**src/rtl/serial_tx_pkg.sv**
```systemverilog
// Shared definitions for the serial transmitter: FSM state encoding,
// status word bit positions, CPU read offsets and the parity helper.
// Optional feature macro: SERIAL_TX_PARITY_EN adds the PARITY state.
package serial_tx_pkg;

  typedef enum logic [2:0] {
    ST_IDLE   = 3'd0,
    ST_START  = 3'd1,
    ST_DATA   = 3'd2,
`ifdef SERIAL_TX_PARITY_EN
    ST_PARITY = 3'd3,
`endif
    ST_STOP   = 3'd4
  } tx_state_e;

  // Status word layout (upper byte always zero).
  localparam int unsigned STAT_READY_BIT = 0;
  localparam int unsigned STAT_IDLE_BIT  = 1;
  localparam int unsigned STAT_OVF_BIT   = 2;
  localparam int unsigned STAT_CNT_LSB   = 3;
  localparam int unsigned STAT_CNT_MSB   = 7;

  // Address offsets relative to the device base: data at base, status at base+1.
  localparam logic ADDR_DATA_OFS   = 1'b0;
  localparam logic ADDR_STATUS_OFS = 1'b1;

  // Even parity: the bit that makes the total number of ones even.
  function automatic logic even_parity(input logic [7:0] b);
    return ^b;
  endfunction

endpackage

```
**src/rtl/serial_tx_fifo.sv**
```systemverilog
// tx_fifo: synchronous byte FIFO with occupancy count and full/empty flags.
// Latency: a pushed entry is visible on pop_dat_o / count_o the next cycle.
// Backpressure: push is ignored when full unless a pop happens on the same edge;
// pop is ignored when empty.
// Ports: clk, rst_n (sync, active low), push_i/push_dat_i, pop_i/pop_dat_o,
// full_o, empty_o, count_o.
module tx_fifo
  import serial_tx_pkg::*;
#(
  parameter int DEPTH = 4,
  parameter int W     = 8
) (
  input  logic                     clk,
  input  logic                     rst_n,
  input  logic                     push_i,
  input  logic [W-1:0]             push_dat_i,
  input  logic                     pop_i,
  output logic [W-1:0]             pop_dat_o,
  output logic                     full_o,
  output logic                     empty_o,
  output logic [$clog2(DEPTH):0]   count_o
);

  localparam int AW = $clog2(DEPTH);

  logic [W-1:0]  mem_q [DEPTH];
  logic [AW-1:0] wr_ptr_q, rd_ptr_q;
  logic [AW:0]   count_q;
  logic          do_push, do_pop;

  assign full_o    = (count_q == (AW+1)'(DEPTH));
  assign empty_o   = (count_q == '0);
  assign count_o   = count_q;
  assign pop_dat_o = mem_q[rd_ptr_q];

  // A full FIFO still accepts a push when the head leaves on the same edge.
  assign do_pop  = pop_i && !empty_o;
  assign do_push = push_i && (!full_o || do_pop);

  // Storage needs no reset; pointers and count define validity.
  always_ff @(posedge clk) begin
    if (do_push) mem_q[wr_ptr_q] <= push_dat_i;
  end

  // Pointers wrap naturally because DEPTH is a power of two.
  always_ff @(posedge clk) begin
    if (!rst_n) begin
      wr_ptr_q <= '0;
      rd_ptr_q <= '0;
      count_q  <= '0;
    end else begin
      if (do_push) wr_ptr_q <= wr_ptr_q + 1'b1;
      if (do_pop)  rd_ptr_q <= rd_ptr_q + 1'b1;
      case ({do_push, do_pop})
        2'b10:   count_q <= count_q + 1'b1;
        2'b01:   count_q <= count_q - 1'b1;
        default: count_q <= count_q;
      endcase
    end
  end

endmodule

```
**src/rtl/serial_tx.sv**
```systemverilog
// serial_tx: CPU-mapped UART transmitter (8 data bits, 1 stop, LSB first) with a TX FIFO.
// Latency: a byte written to an idle line starts its start bit one cycle later; txd is registered.
// Backpressure: writes to a full FIFO are dropped and set the sticky overflow flag (cleared by ack).
// Ports: clk, rst_n (sync, active low), wr/wdata (enqueue), statusordata (1=status, 0=data echo),
// ack (clears overflow), rdata (combinational read word), txd (serial out, idle high).
// Optional macro SERIAL_TX_PARITY_EN: adds an even-parity bit between data and stop.
module serial_tx
  import serial_tx_pkg::*;
#(
  parameter int CLK_DIV    = 5208,
  parameter int FIFO_DEPTH = 4
) (
  input  logic        clk,
  input  logic        rst_n,
  input  logic        wr,
  input  logic [7:0]  wdata,
  input  logic        statusordata,
  input  logic        ack,
  output logic [15:0] rdata,
  output logic        txd
);

  localparam logic [15:0] BAUD_MAX = 16'(CLK_DIV - 1);
  localparam int          CW       = $clog2(FIFO_DEPTH) + 1;

  tx_state_e   state_q, state_d;
  logic [15:0] baud_q, baud_d;
  logic [2:0]  idx_q, idx_d;
  logic [7:0]  byte_q, byte_d;
  logic        txd_q, txd_d;
  logic        ovf_q, ovf_d;
  logic [7:0]  echo_q, echo_d;

  logic          bit_end, pop;
  logic          fifo_full, fifo_empty;
  logic [7:0]    fifo_dat;
  logic [CW-1:0] fifo_count;
  logic [15:0]   status;

  tx_fifo #(.DEPTH(FIFO_DEPTH), .W(8)) u_fifo (
    .clk        (clk),
    .rst_n      (rst_n),
    .push_i     (wr),
    .push_dat_i (wdata),
    .pop_i      (pop),
    .pop_dat_o  (fifo_dat),
    .full_o     (fifo_full),
    .empty_o    (fifo_empty),
    .count_o    (fifo_count)
  );

  assign bit_end = (baud_q == BAUD_MAX);

  // State register (all sequential state of the transmitter).
  always_ff @(posedge clk) begin
    if (!rst_n) begin
      state_q <= ST_IDLE;
      baud_q  <= '0;
      idx_q   <= '0;
      byte_q  <= '0;
      txd_q   <= 1'b1;
      ovf_q   <= 1'b0;
      echo_q  <= '0;
    end else begin
      state_q <= state_d;
      baud_q  <= baud_d;
      idx_q   <= idx_d;
      byte_q  <= byte_d;
      txd_q   <= txd_d;
      ovf_q   <= ovf_d;
      echo_q  <= echo_d;
    end
  end

  // Next-state logic.
  always_comb begin
    state_d = state_q;
    case (state_q)
      ST_IDLE:  if (!fifo_empty) state_d = ST_START;
      ST_START: if (bit_end) state_d = ST_DATA;
`ifdef SERIAL_TX_PARITY_EN
      ST_DATA:   if (bit_end && idx_q == 3'd7) state_d = ST_PARITY;
      ST_PARITY: if (bit_end) state_d = ST_STOP;
`else
      ST_DATA:   if (bit_end && idx_q == 3'd7) state_d = ST_STOP;
`endif
      // Back-to-back frames: stop bit flows straight into the next start bit.
      ST_STOP:  if (bit_end) state_d = fifo_empty ? ST_IDLE : ST_START;
      default:  state_d = ST_IDLE;
    endcase
  end

  // Output / datapath logic.
  always_comb begin
    pop = !fifo_empty && ((state_q == ST_IDLE) || (state_q == ST_STOP && bit_end));

    // Baud counter restarts at every bit boundary and holds at zero while idle.
    if (state_q == ST_IDLE || bit_end) baud_d = '0;
    else                               baud_d = baud_q + 16'd1;

    // Bit index wraps 7->0 as the last data bit ends.
    idx_d = idx_q;
    if (state_q == ST_DATA && bit_end) idx_d = idx_q + 3'd1;

    byte_d = pop ? fifo_dat : byte_q;

    // txd is decoded from the next state so the line register changes on bit boundaries.
    case (state_d)
      ST_START:  txd_d = 1'b0;
      ST_DATA:   txd_d = byte_d[idx_d];
`ifdef SERIAL_TX_PARITY_EN
      ST_PARITY: txd_d = even_parity(byte_q);
`endif
      default:   txd_d = 1'b1;
    endcase

    // An overflowing write wins over a simultaneous ack.
    ovf_d = ovf_q;
    if (ack) ovf_d = 1'b0;
    if (wr && fifo_full && !pop) ovf_d = 1'b1;

    echo_d = (wr && (!fifo_full || pop)) ? wdata : echo_q;
  end

  always_comb begin
    status = '0;
    status[STAT_READY_BIT] = !fifo_full;
    status[STAT_IDLE_BIT]  = fifo_empty && (state_q == ST_IDLE);
    status[STAT_OVF_BIT]   = ovf_q;
    status[STAT_CNT_MSB:STAT_CNT_LSB] = 5'(fifo_count);
  end

  always_comb begin
    case (statusordata)
      ADDR_STATUS_OFS: rdata = status;
      ADDR_DATA_OFS:   rdata = {8'h00, echo_q};
      default:         rdata = '0;
    endcase
  end

  assign txd = txd_q;

endmodule

```
**config.mk**
```make
export PLATFORM = asap7
export DESIGN_NAME = serial_tx
export DESIGN_NICKNAME = d
export VERILOG_FILES = /design/src/rtl/serial_tx_pkg.sv /design/src/rtl/serial_tx_fifo.sv /design/src/rtl/serial_tx.sv
export SDC_FILE = /design/constraint.sdc
export NUM_CORES = 1
export LEC_CHECK = 0
export BUFFER_PORTS_ARGS = -buffer_cell BUFx2_ASAP7_75t_R
export CORE_ASPECT_RATIO = 1.75
export CORE_MARGIN = 2.5
export CORE_UTILIZATION = 60
export CORNER = WC
export CTS_CLUSTER_DIAMETER = 5
export DETAILED_ROUTE_END_ITERATION = 10
export PLACE_DENSITY = 0.81
export SLEW_MARGIN = 40
export SYNTH_ARGS = -nofsm -noshare
export SYNTH_HDL_FRONTEND = slang
export SYNTH_SLANG_ARGS = --single-unit
```
**constraint.sdc**
```tcl
# times in ps, capacitances in fF
create_clock -name clk -period 730 [get_ports clk]
set_clock_uncertainty 10 [all_clocks]
set_input_delay 219 -clock clk [delete_from_list [all_inputs] [get_ports clk]]
set_output_delay 219 -clock clk [all_outputs]
set_load 5 [all_outputs]
```
==> flow_summary_export.csv, run 1 <==
group,metric,value,unit
synthesis,ys_ff_latch,81,
hold_path,hold_path_class,"reg -> reg",
timing,layout_min_cycle_time,651,ps
flow_run,drv_cap,0,
critical_path,r2r_end,"baud_q[15]",
timing,finalMaxSlewViolations,0,
timing,finalSetupViolations,0,
route,wirelength,1.04,mm
cts,cts_root_buffer,"BUFx4",
die,die_y,17.8,um
critical_path,crit_end,"rdata[4]",
die,io-pin-count,30,
placement,port_buffers,21,
route,post-route-drc-count,0,
synthesis,syn_area,56.5,um2
critical_path,endpoint_kind,"primary output",
cts,cts_tree,"done",
cts,ctsHoldBuffers,0,
layout,fillers,472,
synthesis,syn_inst,444,
cts,cts_resized,0,
status,status,"finished clean",
route,drt_iter0_markers,150,
critical_path,crit_fanout,8,
power_and_ir_drop,p_leak,708,nW
critical_path,cp_data_arrival_time,422,ps
timing,relSlewSlack,46.6,%
critical_path,worst_path_most_repeated_cell,"BUFx2",
timing,rsz0062_at_grt,"no",
route,ant_nets,0,
die,floorplan.rows,46,
critical_path,cp_top_family,"buffers and inverters",
synthesis,synth-seq-area-share,41.8,%
critical_path,crit_buf_inv,3,
critical_path,crit_type,"in -> out",
critical_path,cpPeakStageDelay,55,ps
synthesis,synth.distinct_cells,29,
placement,hpwl,779,um
die,fp.dieArea,220,um2
cts,clockBufferDepth,2,
timing,hold_violations,0,
layout,drive_gt1_share,31.2,%
route,via_per_inst,6.63,
cts,clock_sinks,81,
cts,cts_setup_buffers,0,
die,die_x,12.3,um
timing,period_share,89.1,%
route,vias,3668,
critical_path,startpoint_type,"primary input",
die,coreArea,90.5,um2
timing,tightestPinTransition,171,ps
critical_path,startpoint,"statusordata",
global_routing,grt_max_degree,32,
route,firstDrtPassIters,4,
synthesis,yosysWarnings,1,
timing,fmax,1540,MHz
synthesis,syn_avg_cell_area,0.127,um2
critical_path,cpMaxStageDelayCell,"INVx1",
critical_path,regToRegSetupSlack,100,ps
global_routing,grt_overflow_total,0,
critical_path,path_cells,"BUFx2 > INVx1 > NAND2x1 > OA21x2 > BUFx2",
layout,diodes,0,
global_routing,grt_pass1_wl,1.69,mm
critical_path,path_depth,5,
power_and_ir_drop,vdd_ir_drop_max,0.00200,V
placement,gp_congestion,0.551,
cts,htree_levels,3,
hold_path,holdPathStages,1,
route,wl_per_cell,1.88,um
layout,syn_to_final_growth,9.34,%
layout,fin_util,68.3,%
die,initial_core_util,62.4,%
power_and_ir_drop,p_per_area,7200,nW/um2
global_routing,grt_pass1_vias,3541,
layout,layout.nets,469,
critical_path,cp.required,501,ps
cts,cts_buffers,9,
layout,final_cell_mix,"DFFHQNx1, NAND2x1, INVx1, OA211x2, AND3x1",
timing,tns,0,ps
global_routing,grtUsageTotal,5.88,%
cts,cts.reportedPaths.clkPinSlew,41,ps
critical_path,r2r_cells,8,
critical_path,r2r-start,"baud_q[3]",
cts,clk_latency,95,ps
layout,final_common_cell,"DFFHQNx1",
timing,holdWs,80.1,ps
how the worst min path moves through the flow:
stage                 to  slack (ps)      start
6_report       byte_q[5]          80  byte_q[5]
3_5_place_dp   byte_q[5]          79  byte_q[5]
3_3_place_gp   byte_q[6]          79  byte_q[6]
5_1_grt        byte_q[5]          82  byte_q[5]
4_1_cts        byte_q[5]          80  byte_q[5]
2_1_floorplan  byte_q[5]          76  byte_q[5]
cell usage after synthesis:
cell | instances | area (um2)
AO22x1 | 1 | 0.131
AO221x1 | 3 | 0.437
AND4x1 | 11 | 1.12
OA22x2 | 2 | 0.292
AOI22x1 | 1 | 0.146
BUFx2 | 39 | 2.84
AND3x1 | 25 | 2.19
NAND2x1 | 65 | 5.69
NOR2x1 | 19 | 1.66
AOI21x1 | 2 | 0.233
XNOR2x2 | 6 | 0.962
AND2x2 | 23 | 2.01
OR5x1 | 4 | 0.467
XOR2x2 | 6 | 0.962
DFFHQNx1 | 81 | 23.6
AND5x1 | 3 | 0.350
AO21x1 | 23 | 2.01
OR3x1 | 18 | 1.57
OAI21x1 | 2 | 0.233
INVx1 | 43 | 1.88
OR4x1 | 3 | 0.306
AO32x1 | 2 | 0.233
OA31x2 | 2 | 0.437
AO31x2 | 1 | 0.233
AOI211x1 | 3 | 0.525
OA211x2 | 28 | 3.27
OA21x2 | 21 | 2.14
OR2x2 | 6 | 0.525
TIELOx1 | 1 | 0.0437
cells by family (layout without fill, tap and decap cells):
group | Yosys count | in the layout | share of synthesized area (%)
buffers and inverters | 82 | 92 | 8.36
DFF | 81 | 81 | 41.8
xor gates and xnor gates | 12 | 12 | 3.40
AOI/OAI and AO/OA | 91 | 91 | 18.3
other | 1 | 8 | 0.0774
and+or+nand+nor | 177 | 177 | 28.1
registers in the layout, indices dropped and copies added, names as in the netlist, named ones only:
register	count
u_fifo.wr_ptr_q	2
u_fifo.mem_q	32
state_q	3
u_fifo.count_o	3
ovf_q	1
idx_q	3
txd	1
byte_q	8
echo_q	8
u_fifo.rd_ptr_q	2
baud_q	16
metal layers:
layer | part of all wire (%) | track usage, % | wire length [um] | vias to the layer above
M1 | - | - | - | 1499
M2 | 34 | 11.5 | 350 | 1954
M3 | 54 | 12.9 | 563 | 179
M4 | 9.0 | 2.08 | 94 | 36
M5 | 3.2 | 1.82 | 33 | 0
M6 | 0 | 0 | 0 | 0
M7 | 0 | 0 | 0 | -
per-stage QoR:
| stage | cell area, um2 | std cells | power (mW) | setup slack [ps] |
|---|---|---|---|---|
| after floorplan | 56.8 | 451 | 0.339 | 123 |
| after global placement | 58.6 | 529 | 0.355 | 83.0 |
| after detailed placement | 59.4 | 537 | 0.364 | 78.4 |
| after CTS | 61.8 | 553 | 0.445 | 78.6 |
| after global routing | 61.8 | 553 | 0.459 | 67.0 |
| final | 61.8 | 553 | 0.445 | 79.3 |
report_power, final:
part,leakage [nW],switching (mW),internal [mW]
Clock,44.7,0.0395,0.0440
Combinational,433,0.0855,0.0937
Sequential,230,0.0215,0.160
Total,708,0.146,0.298
layout make-up:
cell class	instances	area (um2)	area share, %
flip-flops and latches	81	23.6	38.2
tie cells	8	0.350	0.566
clock buffers	12	1.91	3.09
clock inverters	4	0.452	0.731
inverters	43	1.88	3.04
repair buffers	33	2.77	4.48
multi-input cells	280	28.1	45.5
well taps	92	2.68	4.34
Note: power is estimated with default switching activity, not from simulation.
==> inputs of run 2 (changes only) <==
Settings changed: REMOVE_ABC_BUFFERS set to 1.
==> flow_summary_export.csv, run 2 (synthesis results as in run 1) <==
group,metric,value,unit
power_and_ir_drop,vdd_ir_drop_max,0.00159,V
die,die_y,17.8,um
layout,layout.nets,468,
route,vias,3622,
placement,gp_congestion,0.539,
timing,period_share,89.5,%
layout,final_cell_area,61.1,um2
cts,clk_latency,93,ps
layout,fillers,493,
cts,clockBufferDepth,2,
cts,cts_root_buffer,"BUFx4",
route,wirelength,996,um
global_routing,grt_max_degree,32,
route,via_per_inst,6.57,
timing,rsz0062_at_grt,"no",
layout,syn_to_final_growth,8.12,%
layout,top_regs,"u_fifo.mem_q x32, baud_q x16",
timing,relSlewSlack,48.1,%
die,die_x,12.3,um
critical_path,startpoint_type,"primary input",
placement,port_buffers,21,
placement,hpwl,762,um
cts,ctsHoldBuffers,0,
layout,largest_register,"u_fifo.mem_q",
die,fp.dieArea,220,um2
global_routing,grtUsageTotal,5.63,%
critical_path,crit_fanout,8,
cts,cts_setup_buffers,0,
hold_path,hold_path_class,"reg -> reg",
global_routing,grt_overflow_total,0,
global_routing,grt_pass1_wl,1.61,mm
global_routing,use_m3,11.5,%
route,wl_per_cell,1.81,um
die,floorplan.rows,46,
timing,tns,0,ps
critical_path,crit_type,"in -> out",
critical_path,cp_data_arrival_time,424,ps
timing,layout_min_cycle_time,653,ps
route,ant_nets,0,
timing,finalMaxSlewViolations,0,
global_routing,m2_usage,11.3,%
cts,cts_resized,0,
cts,cts_tree,"done",
layout,fin_util,67.5,%
cts,htree_levels,3,
timing,tightestPinTransition,166,ps
die,io-pin-count,30,
placement,placed_area,59.1,um2
cts,clock_sinks,81,
power_and_ir_drop,p_per_area,7030,nW/um2
timing,fmax,1530,MHz
route,post-route-drc-count,0,
flow_run,drv_cap,0,
layout,final_cell_mix,"DFFHQNx1, NAND2x1, INVx1, OA211x2",
layout,diodes,0,
critical_path,cp.required,501,ps
layout,drive_gt1_share,31.2,%
layout,final_common_cell,"DFFHQNx1",
status,status,"finished clean",
global_routing,m4_usage,2.84,%
route,drt_iter0_markers,212,
route,firstDrtPassIters,5,
timing,finalSetupViolations,0,
critical_path,regToRegSetupSlack,105,ps
critical_path,endpoint_kind,"primary output",
global_routing,busiest_layer,"M3",
cts,cts_buffers,9,
power_and_ir_drop,p_leak,690,nW
layout,largest_register_ffs,32,
cts,cts.reportedPaths.clkPinSlew,35,ps
die,coreArea,90.5,um2
die,initial_core_util,62.4,%
timing,hold_violations,0,
global_routing,grt_pass1_vias,3334,
## run 2: worst paths after layout
| kind | start | endpoint | cells past startpoint |
|---|---|---|---|
| worst max register to register | baud_q[3] | baud_q[15] | 8 |
| worst min-delay path | byte_q[5] | byte_q[5] | 1 |
| worst max-delay path | statusordata | rdata[0] | 5 |
| worst min register to register | byte_q[5] | byte_q[5] | 1 |
## run 2: stage by stage
step / setup slack [ps] / power [mW] / cells / hold slack (ps)
floorplan: 131 / 0.331 / 412 / 75.8
global placement: 84.9 / 0.354 / 528 / 79.4
detailed placement: 75.7 / 0.361 / 536 / 79.8
CTS: 76.4 / 0.430 / 551 / 80.4
global route: 62.1 / 0.444 / 551 / 84.7
finish: 76.7 / 0.430 / 551 / 80.7
## run 2: routing by layer
metal | vias to the layer above | wire length (um)
M1 | 1496 | -
M4 | 25 | 79
M3 | 140 | 508
M6 | 2 | 2
M2 | 1956 | 372
M7 | - | 1
M5 | 3 | 32
## run 2: critical path: stages
cell	delay, ps
BUFx2	37
INVx1	55
NAND2x1	32
OA21x2	36
BUFx2	42
## run 2: area by class of cell
cell class                 instances  area [um2]  area share [%]
tap                               92        2.68            4.39
inverter                          43        1.88            3.08
timing repair buffer              32        2.45            4.01
sequential                        81        23.6            38.7
clock buffer                      15        1.98            3.24
multi-input combinational        280        28.1            46.0
tie                                8       0.350           0.573
## run 2: report_power, final
group / internal (mW) / total [mW] / leakage (nW) / switching, mW
registers: 0.160 / 0.184 / 231 / 0.0238
logic: 0.0913 / 0.173 / 423 / 0.0814
clock network: 0.0394 / 0.0723 / 35.6 / 0.0329
